### config.mk
export PLATFORM = ihp-sg13g2
export DESIGN_NAME = axi_rdata_arbiter_flat
export DESIGN_NICKNAME = d
export VERILOG_FILES = /design/src/rtl/axi_rdata_arbiter_if.sv /design/src/rtl/axi_rdata_arbiter.sv /design/src/flat_wrapper.sv
export SDC_FILE = /design/constraint.sdc
export NUM_CORES = 1
export LEC_CHECK = 0
export ABC_CLOCK_PERIOD_IN_PS = 1300
export BUFFER_PORTS_ARGS = -buffer_cell sg13g2_buf_2
export CORE_ASPECT_RATIO = 1.75
export CORE_UTILIZATION = 38
export CTS_BUF_LIST = sg13g2_buf_8
export CTS_CLUSTER_DIAMETER = 30
export DETAILED_ROUTE_END_ITERATION = 12
export PLACE_DENSITY_LB_ADDON = 0.1
export SYNTH_ARGS = -nofsm -noshare
export SYNTH_HDL_FRONTEND = slang
export SYNTH_SLANG_ARGS = --single-unit
### constraint.sdc
create_clock -name CLK -period 1.3 [get_ports CLK]
set_clock_uncertainty 0.1 [all_clocks]
set_input_delay 0.325 -clock CLK [delete_from_list [all_inputs] [get_ports CLK]]
set_output_delay 0.325 -clock CLK [all_outputs]
set_load 0.05 [all_outputs]
### src/rtl/axi_rdata_arbiter_if.sv
// axi_rdata_arbiter_if: shared R-channel bundle between requesting slaves and the read-data return path
//   S_MASTER/S_ID/S_DATA  per-slave fields, slave i at [i*width +: width]
//   S_LAST/S_VALID        per-slave beat flags; S_READY per-slave accept
//   MASTER/ID/DATA/LAST   granted beat; VALID/READY output handshake
//   GRANT                 one-hot grant, 0 when idle; BEAT_CNT beats accepted in current burst
//   modport master is the arbiter's view, modport slave the surrounding fabric's view
interface axi_rdata_arbiter_if #(
    parameter int slaves = 4,
    parameter int masters = 4,
    parameter int id_bits = 2,
    parameter int data_width = 64
);
    logic [slaves*masters-1:0]    S_MASTER;
    logic [slaves*id_bits-1:0]    S_ID;
    logic [slaves*data_width-1:0] S_DATA;
    logic [slaves-1:0]            S_LAST;
    logic [slaves-1:0]            S_VALID;
    logic [slaves-1:0]            S_READY;
    logic [masters-1:0]           MASTER;
    logic [id_bits-1:0]           ID;
    logic [data_width-1:0]        DATA;
    logic                         LAST;
    logic                         VALID;
    logic                         READY;
    logic [slaves-1:0]            GRANT;
    logic [7:0]                   BEAT_CNT;
    modport master (
        input  S_MASTER, S_ID, S_DATA, S_LAST, S_VALID, READY,
        output S_READY, MASTER, ID, DATA, LAST, VALID, GRANT, BEAT_CNT
    );
    modport slave (
        output S_MASTER, S_ID, S_DATA, S_LAST, S_VALID, READY,
        input  S_READY, MASTER, ID, DATA, LAST, VALID, GRANT, BEAT_CNT
    );
endinterface

### src/rtl/axi_rdata_arbiter.sv
// axi_rdata_arbiter: round-robin arbiter sharing one R return path, grant locked per burst
//   CLK     clock, rising edge
//   RESETN  synchronous reset, active low
//   bus     axi_rdata_arbiter_if.master: per-slave R channels in, granted beat out, GRANT/BEAT_CNT status
module axi_rdata_arbiter #(
    parameter int slaves = 4,
    parameter int masters = 4,
    parameter int id_bits = 2,
    parameter int data_width = 64
) (
    input logic CLK,
    input logic RESETN,
    axi_rdata_arbiter_if.master bus
);
    localparam int pw = slaves > 1 ? $clog2(slaves) : 1;
    typedef enum logic {IDLE, BURST} state_t;
    state_t state, state_n;
    logic [slaves-1:0] grant, grant_n;
    logic [pw-1:0] ptr, ptr_n, pick, idx, g;
    logic [7:0] cnt, cnt_n;
    logic accept;

    always_ff @(posedge CLK) begin
        if (!RESETN) begin
            state <= IDLE;
            grant <= '0;
            ptr <= '0;
            cnt <= '0;
        end else begin
            state <= state_n;
            grant <= grant_n;
            ptr <= ptr_n;
            cnt <= cnt_n;
        end
    end

    // Descending scan so the last hit is the one closest to ptr in rotation order.
    always_comb begin
        pick = '0;
        idx = '0;
        for (int k = slaves - 1; k >= 0; k--) begin
            idx = pw'((int'(ptr) + k) % slaves);
            if (bus.S_VALID[idx]) pick = idx;
        end
    end

    always_comb begin
        g = '0;
        for (int i = 0; i < slaves; i++) if (grant[i]) g = pw'(i);
    end

    assign accept = state == BURST && bus.S_VALID[g] && bus.READY;

    always_comb begin
        state_n = state;
        grant_n = grant;
        ptr_n = ptr;
        cnt_n = cnt;
        if (state == IDLE) begin
            if (|bus.S_VALID) begin
                state_n = BURST;
                grant_n = '0;
                grant_n[pick] = 1'b1;
                cnt_n = '0;
            end
        end else if (accept) begin
            cnt_n = cnt == 8'hff ? cnt : cnt + 8'd1;
            if (bus.S_LAST[g]) begin
                state_n = IDLE;
                grant_n = '0;
                ptr_n = pw'((int'(g) + 1) % slaves);
            end
        end
    end

    // The granted slave is wired straight through; the arbiter holds no beat storage.
    always_comb begin
        bus.VALID = state == BURST && bus.S_VALID[g];
        bus.S_READY = state == BURST ? grant & {slaves{bus.READY}} : '0;
        bus.MASTER = state == BURST ? bus.S_MASTER[g*masters +: masters] : '0;
        bus.ID = state == BURST ? bus.S_ID[g*id_bits +: id_bits] : '0;
        bus.DATA = state == BURST ? bus.S_DATA[g*data_width +: data_width] : '0;
        bus.LAST = state == BURST && bus.S_LAST[g];
        bus.GRANT = grant;
        bus.BEAT_CNT = cnt;
    end
endmodule

### src/flat_wrapper.sv
// flat-port wrapper written by rule: the top's interface ports become plain ports
module axi_rdata_arbiter_flat 
#(
    parameter int slaves = 4,
    parameter int masters = 4,
    parameter int id_bits = 2,
    parameter int data_width = 64
)
  (CLK, RESETN, bus_S_MASTER, bus_S_ID, bus_S_DATA, bus_S_LAST, bus_S_VALID, bus_READY, bus_S_READY, bus_MASTER, bus_ID, bus_DATA, bus_LAST, bus_VALID, bus_GRANT, bus_BEAT_CNT);
  axi_rdata_arbiter_if #(.slaves(slaves), .masters(masters), .id_bits(id_bits), .data_width(data_width)) bus_i ();
  input logic CLK;
  input logic RESETN;
  input wire logic [$bits(bus_i.S_MASTER)-1:0] bus_S_MASTER;
  input wire logic [$bits(bus_i.S_ID)-1:0] bus_S_ID;
  input wire logic [$bits(bus_i.S_DATA)-1:0] bus_S_DATA;
  input wire logic [$bits(bus_i.S_LAST)-1:0] bus_S_LAST;
  input wire logic [$bits(bus_i.S_VALID)-1:0] bus_S_VALID;
  input wire logic [$bits(bus_i.READY)-1:0] bus_READY;
  output wire logic [$bits(bus_i.S_READY)-1:0] bus_S_READY;
  output wire logic [$bits(bus_i.MASTER)-1:0] bus_MASTER;
  output wire logic [$bits(bus_i.ID)-1:0] bus_ID;
  output wire logic [$bits(bus_i.DATA)-1:0] bus_DATA;
  output wire logic [$bits(bus_i.LAST)-1:0] bus_LAST;
  output wire logic [$bits(bus_i.VALID)-1:0] bus_VALID;
  output wire logic [$bits(bus_i.GRANT)-1:0] bus_GRANT;
  output wire logic [$bits(bus_i.BEAT_CNT)-1:0] bus_BEAT_CNT;
  assign bus_i.S_MASTER = bus_S_MASTER;
  assign bus_i.S_ID = bus_S_ID;
  assign bus_i.S_DATA = bus_S_DATA;
  assign bus_i.S_LAST = bus_S_LAST;
  assign bus_i.S_VALID = bus_S_VALID;
  assign bus_i.READY = bus_READY;
  assign bus_S_READY = bus_i.S_READY;
  assign bus_MASTER = bus_i.MASTER;
  assign bus_ID = bus_i.ID;
  assign bus_DATA = bus_i.DATA;
  assign bus_LAST = bus_i.LAST;
  assign bus_VALID = bus_i.VALID;
  assign bus_GRANT = bus_i.GRANT;
  assign bus_BEAT_CNT = bus_i.BEAT_CNT;
  axi_rdata_arbiter #(.slaves(slaves), .masters(masters), .id_bits(id_bits), .data_width(data_width)) u_core (.CLK(CLK), .RESETN(RESETN), .bus(bus_i));
endmodule
# ---- Word level (Yosys, flattened, before mapping)
# Index checks and enable logic that the tools add are counted.
dict set report totals {
  regBits 15
  in_bits 291
  out_inout_bits 88
}
dict set report classes {
  n_addsub 5
  n_lt_le_gt_ge 7
  n_eq_ne 4
  shifts 3
  n_mux 37
  n_bitwise 1
  n_reduce_logical 9
}
# operator n
set op_table {}
lappend op_table {{variable part select 256 x 9 -> 64 bit} 1}
lappend op_table {{two-way mux 64 bit} 1}
lappend op_table {{two-way mux 8 bit} 4}
lappend op_table {{two-way mux 4 bit} 6}
lappend op_table {{less-than comparator 2 x 3 -> 1 bit (second input constant)} 6}
lappend op_table {{variable part select 16 x 5 -> 4 bit} 1}
lappend op_table {{two-way mux 2 bit} 7}
lappend op_table {{binary-select mux 1 bit (select 2 bit)} 6}
lappend op_table {{two-way mux 1 bit} 12}
lappend op_table {{AND reduction 3 bit} 3}
lappend op_table {{adder 8 x 1 -> 8 bit (second input constant)} 1}
lappend op_table {{== test 8 bit (second input constant)} 1}
lappend op_table {{variable part select 8 x 4 -> 2 bit} 1}
lappend op_table {{!= test 2 bit (second input constant)} 3}
lappend op_table {{adder 2 x 1 -> 2 bit (second input constant)} 2}
lappend op_table {{adder 2 bit (second input constant)} 2}
lappend op_table {{bitwise AND 4 bit} 1}
lappend op_table {{logical AND 1 bit} 4}
lappend op_table {{OR reduction 4 bit} 1}
lappend op_table {{demux 1 bit (select 2 bit)} 1}
lappend op_table {{>= comparator 2 x 1 -> 1 bit (second input constant)} 1}
lappend op_table {{nonzero test 2 bit} 1}

# ---- Logic depth before layout (Yosys ltp)
# Gate-level depths: netlist of run 1.
dict set report logic_depth {
  word_depth 13
  depth_mapped 8
}

# ---- Worst setup path before layout of run 1
# OpenSTA, ideal clock, no wires.
dict set report synth_path {
  path_kind {reg-to-output}
  startpoint {register u_core.grant[1], in the netlist u_core.bus.GRANT[1]}
  endpoint {output port bus_DATA[0]}
  arrival_ns 1.293
  t_required_ns 0.875
  slack_ns -0.418
  path_stages_with_launch 9
  path_buffers 3
  cell_sequence {dfrbpq_1 -> buf_2 -> buf_4 -> buf_4 -> mux2_1 -> a21oi_1 -> nor2_1 -> a21oi_1 -> nor2_1}
}
dict set report synth_via {
  elab_chain_len 5
}
# element line
set synth_rtl {}
lappend synth_rtl {{start, declared} axi_rdata_arbiter.sv:18} ;# logic [slaves-1:0] grant, grant_n;
lappend synth_rtl {{start signal, assigned} axi_rdata_arbiter.sv:31} ;# grant <= grant_n;
lappend synth_rtl {{two-way mux 1 bit} axi_rdata_arbiter.sv:49} ;# for (int i = 0; i < slaves; i++) if (grant[i]) g = pw'(i);
lappend synth_rtl {{two-way mux 2 bit (2 in a row)} axi_rdata_arbiter.sv:49}
lappend synth_rtl {{variable part select 256 x 9 -> 64 bit} axi_rdata_arbiter.sv:82} ;# bus.DATA = state == BURST ? bus.S_DATA[g*data_width +: data_width] : '0;
lappend synth_rtl {{two-way mux 64 bit} axi_rdata_arbiter.sv:82}
lappend synth_rtl {{end, declared} flat_wrapper.sv:22} ;# output wire logic [$bits(bus_i.DATA)-1:0] bus_DATA;
# No other way between the ends.

# ---- Worst setup path in the final report of run 1
dict set report layout_path {
  startpoint {register u_core.grant[1], in the netlist u_core.bus.GRANT[1]}
  endpoint {output port bus_DATA[2]}
}
# The elaborated chain is that of the path after synthesis.

==> metrics, run 1 <==
CTS Sinks 15; worst vdd ir 3.41 mV; max-fanout violation count 0; Core Rows 45; Congestion Overflow GR 0; post-route ant nets 0; nets around 1400; core area 16700 µm²; CTS tree done; fin crit period 1.58 ns; global-route wire length before repair roughly 47000 µm; Die H approximately 210 µm; Post-route DRC 0; detailed placement HPWL around 26000 µm; DRT iter0 DRCs 674; worst rel slew slack 90.0%; Synth area leader a21oi_1; Cells after Synth 604; average size of a mapped cell 10.8 µm²; R2R Path End u_core.bus.GRANT[3]$_SDFFE_PN0P_; wire length on Metal2 18800 µm; Simple-Gate Fraction of Synth Area 35.8%; P per Cell Area 236 nW/µm²; crit share post-route 122%; CP required 0.88 ns; Seq/Total Area, Yosys 11.3%; Total GRT Usage between 10% and 20%; vias in the first global route 5983; Clk Latency, worst-skew pair 0.14 ns; drt wl/cell 34.1 µm; Setup Viol. Count Final 86; crit path max fanout 7; status complete, but fails checks; Slew Limit Fails 0; Routed WL 37200 µm; hold_buf cts 0; post-synthesis mux area share 20.7%; worst path arrival time 1.16 ns; Worst-Margin Slew 0.250 ns; register-to-register setup slack -0.12 ns; Fmax 633 MHz; worst setup path endpoint bus_DATA[2]; Placed Instances around 1100; number of synthesized register bits 15; Starting Density between 30% and 40%; failing checks setup timing; RSZ-0062 raised after global routing true; IO Pins between 300 and 400; Final Hold Fails 0; Reg-to-Reg Start u_core.bus.GRANT[1]$_SDFFE_PN0P_; Setup WS pre-CTS -0.250 ns; Die ar. 27800 µm²; I/O Buffers 378; Final GP Congestion 0.592; share of layout cells above drive strength 1 69.2%; post-synth top area share roughly a fifth; Metal4 Routed Length 4280 µm; worst setup margin -0.281 ns; largest family of logic cells by synthesized area simple AND/OR/NAND/NOR gates; H-tree depth 2; vias after detailed routing slightly below 7000; maximum number of pins on one net before global-route repair 9; Area contributors post-synth a21oi_1, mux2_1, nor2_1, dfrbpq_1, and2_1; fin cells 1092; crit path from u_core.bus.GRANT[1]$_SDFFE_PN0P_; root buf cell buf_8; synthesized-area fraction occupied by xor and xnor cells 0%; Crit. End Element output pin; Vias/cell 6.25; CTS Buffer Depth 2; P&R area growth vs syn 118%; Yosys cell types 27; critical setup path kind reg2out; FF-to-FF path depth 11; Mapped Area 6500 µm²; Worst Hold Class reg2reg; Leak Pwr between 300 and 400 nW; total CTS buffers 5; compound-cell area share of the yosys netlist 23.1%; Yosys warnings 1; Metal3 wire len 14000 µm; DR pass1 iterations 5; Ant. Diodes 0; Setup crit start kind flip-flop; Max-cap violations 0; Worst-path clk slew 0.02 ns; Tapcells 0; Fin Setup TNS -16.99 ns; Die W approximately 130 µm; antenna violations before repair 0
## placed cells by master (no fill, tap or decap), drive strengths merged
| master | instances |
|---|---|
| inv | 13 |
| mux2 | 74 |
| nand2 | 11 |
| nor4 | 2 |
| and2 | 81 |
| or2 | 2 |
| a21oi | 153 |
| dfrbpq | 15 |
| nand3 | 11 |
| nor2b | 5 |
| nand4 | 5 |
| nor3 | 3 |
| nand2b | 6 |
| o21ai | 3 |
| nor2 | 152 |
| or4 | 2 |
| and4 | 1 |
| and3 | 3 |
| buf | 528 |
| tiehi | 15 |
| a221oi | 2 |
| a22oi | 5 |
## logic make-up after synthesis
| logic type | after synthesis |
|---|---|
| compound gates | 163 |
| buf+inv | 67 |
| simple gates | 284 |
| mux | 74 |
| flops | 15 |
| other cells | 1 |
## sequential cells by signal, summed over array words and instances (netlist names)
name	count
u_core.state	1
u_core.bus.BEAT_CNT	8
u_core.ptr	2
u_core.bus.GRANT	4
## area by class of cell
type                       count  area, µm²
timing repair buffer         523       6650
clock inverter                 3       16.3
multi-input combinational    521       6440
fill                         561       2590
inverter                      10       68.9
sequential                    15        748
tie                           15        109
clock buffer                   5        118
## cell usage after synthesis
library cell	count
a21oi_1	153
nor2_1	151
and2_1	81
mux2_1	74
buf_1	31
dfrbpq_1	15
buf_2	14
buf_4	11
nand2_1	11
nand3_1	11
inv_1	9
nand2b_1	6
a22oi_1	5
nand4_1	5
nor2b_1	5
and3_1	3
nor3_1	3
o21ai_1	3
a221oi_1	2
nor4_1	2
or2_1	2
or4_1	2
and4_1	1
buf_8	1
inv_2	1
nor2_2	1
tiehi	1
## power by group
part,internal [mW],total (mW),switching (mW)
registers,0.642,0.653,0.0118
logic,1.13,2.26,1.13
clock network,0.289,0.422,0.133
## worst min path at each step
stage / startpoint / to / slack [ns] / cells past startpoint
floorplan: u_core.ptr[1]$_SDFFE_PN0P_ / u_core.ptr[1]$_SDFFE_PN0P_ / 0.28 / 2
global route: u_core.bus.BEAT_CNT[7]$_SDFFE_PN0P_ / u_core.bus.BEAT_CNT[7]$_SDFFE_PN0P_ / 0.21 / 2
finish: u_core.bus.BEAT_CNT[7]$_SDFFE_PN0P_ / u_core.bus.BEAT_CNT[7]$_SDFFE_PN0P_ / 0.19 / 2
detailed placement: u_core.bus.BEAT_CNT[7]$_SDFFE_PN0P_ / u_core.bus.BEAT_CNT[7]$_SDFFE_PN0P_ / 0.18 / 2
global placement: u_core.bus.BEAT_CNT[7]$_SDFFE_PN0P_ / u_core.bus.BEAT_CNT[7]$_SDFFE_PN0P_ / 0.19 / 2
CTS: u_core.bus.BEAT_CNT[7]$_SDFFE_PN0P_ / u_core.bus.BEAT_CNT[7]$_SDFFE_PN0P_ / 0.19 / 2
## routing by layer
metal	global-route usage (%)	part of all wire (%)	up-vias
Metal1	-	-	3020
Metal2	42.2	51	3211
Metal3	20.1	38	581
Metal4	1.97	12	14
Metal5	0	0.26	-
## worst max-delay path: stages (launching register included)
cell and delay [ns]:
dfrbpq_2 0.25, buf_8 0.13, buf_1 0.09, mux2_1 0.18, a21oi_2 0.07, nor2_2 0.05, a21oi_2 0.09, nor2_2 0.06
buf_8 0.10
## repair_timing
action                     CTS  global route
setup endpoints to repair   89            92
pin swaps                   77            42
gates resized for setup    282           129
cloned                       0             0
hold endpoints to repair     0             0
setup buffers               18             9
## stage by stage
step           hold slack [ns]  power, mW  cell area (µm²)  util (%)
6_report                 0.191       3.34            14100      84.5
5_1_grt                  0.213       3.45            14100      84.5
4_1_cts                  0.191       3.12            13400      79.8
3_5_place_dp             0.185       2.25            11200      67.1
3_3_place_gp             0.188       2.22            11200      67.1
2_1_floorplan            0.276       1.61             7090         -
No activity file was read; power rests on OpenSTA's default activity.
==> run 2, diff against run 1 <==
RECOVER_POWER = 50   (was not set)
==> run 2 against run 1 <==
The flow still finishes with violations (setup timing). Register-to-register slack is essentially flat. First-iteration DRC count grew 5.9%. Combinational power is essentially flat. Final cell count is the same. Highest routed layer unchanged.
==> metrics, run 2 (same netlist as run 1, synthesis figures left out) <==
P&R area growth vs syn 117% (about the same); CTS tree done; worst vdd ir 3.04 mV (-11%); core area 16700 µm² (unchanged); area of the multi-input gates 6440 µm² (unchanged); hold_buf cts 0 (unchanged); Ant. Diodes 0 (unchanged); drt wl/cell 34.0 µm (about the same); CP required 0.88 ns (about the same); antenna violations before repair 0 (unchanged); Reg-to-Reg Start u_core.bus.GRANT[1]$_SDFFE_PN0P_; worst hold path stage count 2 (unchanged); detailed placement HPWL 25800 µm (unchanged); Congestion Overflow GR 0 (unchanged); IO Pins 379 (unchanged); Core Rows 45 (unchanged); Total GRT Usage 15.3% (unchanged); Worst path top cell family by delay buffers and inverters; FF-to-FF path depth 11 (unchanged); fin crit period 1.58 ns (+0.00178 ns); Power Total 3.34 mW (about the same); post-route ant nets 0 (unchanged); maximum number of pins on one net before global-route repair 9 (unchanged); crit path max fanout 7 (unchanged); H-tree depth 2 (unchanged); I/O Buffers 378 (unchanged); Clk Latency, worst-skew pair 0.14 ns (about the same); P per Cell Area 236 nW/µm² (+0.13%); Final Core Density 84.4% (about the same); crit path max-delay cell type dfrbpq_2; Setup Viol. Count Final 86 (unchanged); Worst Hold Class reg2reg; vias in the first global route 5983 (unchanged); Max-cap violations 0 (unchanged); worst setup margin -0.283 ns (-0.00178 ns); failing checks setup timing; FF+latch area 748 µm² (unchanged); DP Area 11200 µm² (unchanged); max-fanout violation count 0 (unchanged); crit share post-route 122% (+0.14 points); DR pass1 iterations 5 (unchanged); Tapcells 0 (unchanged); Vias/cell 6.23 (-0.29%); crit path from u_core.bus.GRANT[1]$_SDFFE_PN0P_; RSZ-0062 raised after global routing true; register-to-register setup slack -0.12 ns (about the same); Metal4 Routed Length 4180 µm (-2.4%); CTS Sinks 15 (unchanged); total CTS buffers 5 (unchanged); global-route wire length before repair 46900 µm (unchanged); Final GP Congestion 0.592 (unchanged); vias after detailed routing 6806 (-0.29%); Setup crit start kind flip-flop; critical setup path kind reg2out; Worst-path clk slew 0.02 ns (about the same); Worst-Margin Slew 0.246 ns (-0.00469 ns); worst path arrival time 1.16 ns (about the same); most frequent cells in the layout buf_2, a21oi_2, nor2_2; Critical Path Stages 8 (unchanged); status complete, but fails checks; Die H 208 µm (unchanged); DRT iter0 DRCs 714 (+5.9%); Die W 134 µm (unchanged); Leak Pwr 367 nW (about the same); final instance area 14100 µm² (about the same); Post-route DRC 0 (unchanged); Die ar. 27800 µm² (unchanged); commonest non-fill, non-tap cell in the layout buf_2; WHS 0.190 ns (-0.000816 ns); root buf cell buf_8; Setup WS pre-CTS -0.250 ns (unchanged); fill count 565 (+0.71%); wire length on Metal2 18900 µm (+0.47%); nets 1382 (unchanged); Routed WL 37200 µm (about the same); R2R Path End u_core.bus.GRANT[3]$_SDFFE_PN0P_; CP Buf/Inv Count 3 (unchanged); worst-path cell chain buf_8 -> buf_1 -> mux2_1 -> a21oi_2 -> nor2_2 -> a21oi_2 -> nor2_2 -> buf_8; Fmax 632 MHz (-0.11%); Metal3 wire len 14100 µm (+0.38%); Slew Limit Fails 0 (unchanged); worst rel slew slack 90.2% (+0.19 points); CTS Buffer Depth 2 (unchanged); Final Hold Fails 0 (unchanged); max reg flops 8 (unchanged); CP peak stage delay 0.25 ns (about the same); Starting Density 38.8% (unchanged); worst setup path endpoint bus_DATA[2]; Crit. End Element output pin; share of layout cells above drive strength 1 68.6% (-0.64 points)
## run 2: through the flow
stage | instances | TNS (ns)
CTS | 1083 | -15.91
floorplan | 618 | -8.64
global placement | 1057 | -7.74
global route | 1092 | -22.26
detailed placement | 1057 | -9.13
finish | 1092 | -16.72
## run 2: final cells by class
cell class / count / share of cell area [%]
timing repair buffer: 523 / 46.9
multi-input combinational: 521 / 45.6
sequential: 15 / 5.29
clock buffer: 5 / 0.835
tie: 15 / 0.770
inverter: 10 / 0.488
clock inverter: 3 / 0.116
## run 2: worst min-delay path by stage
stage | from | to | slack (ns)
2_1_floorplan | u_core.ptr[1]$_SDFFE_PN0P_ | u_core.ptr[1]$_SDFFE_PN0P_ | 0.28
3_3_place_gp | u_core.bus.BEAT_CNT[7]$_SDFFE_PN0P_ | u_core.bus.BEAT_CNT[7]$_SDFFE_PN0P_ | 0.19
3_5_place_dp | u_core.bus.BEAT_CNT[7]$_SDFFE_PN0P_ | u_core.bus.BEAT_CNT[7]$_SDFFE_PN0P_ | 0.18
4_1_cts | u_core.bus.BEAT_CNT[7]$_SDFFE_PN0P_ | u_core.bus.BEAT_CNT[7]$_SDFFE_PN0P_ | 0.19
5_1_grt | u_core.bus.BEAT_CNT[7]$_SDFFE_PN0P_ | u_core.bus.BEAT_CNT[7]$_SDFFE_PN0P_ | 0.21
6_report | u_core.bus.BEAT_CNT[7]$_SDFFE_PN0P_ | u_core.bus.BEAT_CNT[7]$_SDFFE_PN0P_ | 0.19
## run 2: repair_timing
action                                  4_1_cts  5_1_grt
resized for setup                           282      129
hold endpoints to repair                      0        0
pin swaps                                    77       42
setup buffers                                18        9
endpoints found under the setup margin       89       92
## run 2: worst reg2reg max path: cells and delay by family (launching register included)
| family | cells | stage delay, ns |
|---|---|---|
| buffers and inverters | 6 | 0.57 |
| flip-flops | 1 | 0.25 |
| AO/OA/AOI/OAI | 1 | 0.08 |
| AND/OR/NAND/NOR | 4 | 0.28 |
## run 2: report_power, final
| group | switching, mW | internal [mW] | total, mW |
|---|---|---|---|
| sequential | 0.0118 | 0.642 | 0.653 |
| clock | 0.133 | 0.289 | 0.422 |
| combinational | 1.13 | 1.13 | 2.26 |
## run 2: routing by layer
layer   part of all wire [%]  global-route usage [%]  vias up
Metal5                 0.075                       0        -
Metal4                    11                    1.97       12
Metal3                    38                    20.1      558
Metal2                    51                    42.2     3217
Metal1                     -                       -     3019
==> run 3, diff against run 2 <==
CORE_ASPECT_RATIO = not set   (was 1.75)
==> run 3 against run 2 <==
The run still ends with setup timing unresolved. Sequential cell count did not move. Via count fell by 2.5%. Critical endpoint is now bus_DATA[6]. Sequential share of layout area is 0.069 points higher. Non-clock buffer count fell by 7. Wire length decreased by 5.1%. Fmax up 0.34%. Largest cell class unchanged. Die area shrank 1.3%. Setup slack improved by 0.0054 ns. Highest routed layer unchanged. Final area down 1.0%.
==> metrics, run 3 (same netlist as run 1, synthesis figures left out) <==
status complete, but fails checks; failing checks setup timing; root buf cell buf_8; Tapcells 0 (unchanged); CP required 0.88 ns (about the same); IO Pins 379 (unchanged); commonest non-fill, non-tap cell in the layout buf_2; Worst-Margin Slew 0.231 ns (-0.0146 ns); DR pass1 iterations 5 (unchanged); Slew Limit Fails 0 (unchanged); worst path arrival time 1.15 ns (about the same); Setup WS pre-CTS -0.144 ns (+0.106 ns); Routed WL 35300 µm (-5.1%); max-fanout violation count 0 (unchanged); worst setup margin -0.277 ns (+0.00543 ns); vias in the first global route 6005 (+0.37%); H-tree depth 2 (unchanged); max reg flops 8 (unchanged); global-route wire length before repair 47100 µm (+0.43%); Final Core Density 83.6% (-0.78 points); crit share post-route 121% (-0.42 points); worst rel slew slack 90.8% (+0.58 points); Clk Latency, worst-skew pair 0.14 ns (about the same); core area 16700 µm² (-0.12%); FF-to-FF path depth 10 (-1); maximum number of pins on one net before global-route repair 9 (unchanged); critical setup path kind reg2out; CTS Buffer Depth 2 (unchanged); Fmax 634 MHz (+0.34%); hold_buf cts 0 (unchanged); Core Rows 34 (-24%); Crit. End Element output pin; R2R Path End u_core.ptr[1]$_SDFFE_PN0P_; fin cells 1085 (-0.64%); nets 1375 (-0.51%); RSZ-0062 raised after global routing true; Leak Pwr 367 nW (about the same); antenna violations before repair 0 (unchanged); Final Hold Fails 0 (unchanged); Max-cap violations 0 (unchanged); total CTS buffers 5 (unchanged); Starting Density 38.9% (+0.046 points); share of layout cells above drive strength 1 67.6% (-0.94 points); most frequent cells in the layout buf_2, nor2_2, a21oi_2; Reg-to-Reg Start u_core.bus.GRANT[1]$_SDFFE_PN0P_; vias after detailed routing 6634 (-2.5%); detailed placement HPWL 25400 µm (-1.5%); Vias/cell 6.11 (-1.9%); P&R area growth vs syn 115%; worst vdd ir 8.64 mV (+180%); Congestion Overflow GR 0 (unchanged); WHS 0.203 ns (+0.0127 ns); Post-route DRC 0 (unchanged); post-route ant nets 0 (unchanged); fin crit period 1.58 ns (-0.00543 ns); Die W 166 µm (+24%); CTS tree done; register-to-register setup slack -0.07 ns (+0.05 ns); Placed Instances 1063 (+0.57%); CTS Sinks 15 (unchanged); P per Cell Area 237 nW/µm² (+0.49%); Final GP Congestion 0.620 (+4.7%); I/O Buffers 378 (unchanged); DRT iter0 DRCs 502 (-30%); Setup Viol. Count Final 77 (-10%); Total GRT Usage 15.2% (-0.18 points); Setup crit start kind flip-flop; Die H 166 µm (-20%); fill count 594 (+5.1%); drt wl/cell 32.5 µm (-4.5%); Die ar. 27500 µm² (-1.3%); crit path max fanout 8 (+1); Worst Hold Class reg2reg; area of the multi-input gates 6370 µm² (-1.1%); crit path from u_core.bus.GRANT[1]$_SDFFE_PN0P_; Worst-path clk slew 0.02 ns (about the same); Ant. Diodes 0 (unchanged); worst setup path endpoint bus_DATA[6]; FF+latch area 749 µm² (+0.24%)
[run 3: cell count changes in the layout (fill, tap and decap cells not counted), sizes merged]
cell / change
buf: -7
[run 3: worst min-delay path by stage]
stage	cells past startpoint	startpoint	slack, ns	to
after global routing	2	u_core.bus.BEAT_CNT[7]$_SDFFE_PN0P_	0.23	u_core.bus.BEAT_CNT[7]$_SDFFE_PN0P_
after floorplan	2	u_core.ptr[1]$_SDFFE_PN0P_	0.28	u_core.ptr[1]$_SDFFE_PN0P_
final	2	u_core.bus.BEAT_CNT[7]$_SDFFE_PN0P_	0.20	u_core.bus.BEAT_CNT[7]$_SDFFE_PN0P_
after global placement	2	u_core.bus.BEAT_CNT[7]$_SDFFE_PN0P_	0.20	u_core.bus.BEAT_CNT[7]$_SDFFE_PN0P_
after detailed placement	2	u_core.bus.BEAT_CNT[7]$_SDFFE_PN0P_	0.20	u_core.bus.BEAT_CNT[7]$_SDFFE_PN0P_
after CTS	2	u_core.bus.BEAT_CNT[7]$_SDFFE_PN0P_	0.21	u_core.bus.BEAT_CNT[7]$_SDFFE_PN0P_
[run 3: per-layer routing]
metal   vias to the layer above  global-route usage (%)  wire [µm]
Metal5                        -                       0         36
Metal4                        5                   0.887       2900
Metal3                      415                    21.0      13900
Metal2                     3204                    41.4      18400
Metal1                     3010                       -          -
[run 3: critical path, stage by stage (launching register included)]
cell	delay, ns
dfrbpq_2	0.25
buf_8	0.12
buf_16	0.08
mux2_1	0.15
a21oi_1	0.09
nor2_1	0.05
a21oi_1	0.10
nor2_2	0.07
buf_8	0.10
[run 3: layout make-up]
type / instances / share of cell area [%]
tie: 15 / 0.779
clock inverter: 3 / 0.117
multi-input combinational: 521 / 45.5
sequential: 15 / 5.36
clock buffer: 5 / 0.843
inverter: 10 / 0.493
timing repair buffer: 516 / 46.9
[run 3: through the flow]
step / area, µm² / setup TNS [ns] / total power [mW]
after floorplan: 7090 / -8.64 / 1.61
after global placement: 11200 / -5.61 / 2.22
after detailed placement: 11200 / -7.36 / 2.25
after CTS: 13300 / -14.66 / 3.12
after global routing: 14000 / -21.34 / 3.44
final: 14000 / -15.75 / 3.32
[run 3: timing repair]
item	in CTS	in global routing
gates cloned	0	0
resized for setup	283	118
pin swaps	66	67
endpoints found under the setup margin	87	90
setup buffers	7	9
[run 3: where the power goes]
part / total [mW] / internal [mW] / switching, mW
Combinational: 2.23 / 1.12 / 1.11
Clock: 0.436 / 0.290 / 0.146
Sequential: 0.652 / 0.642 / 0.0102
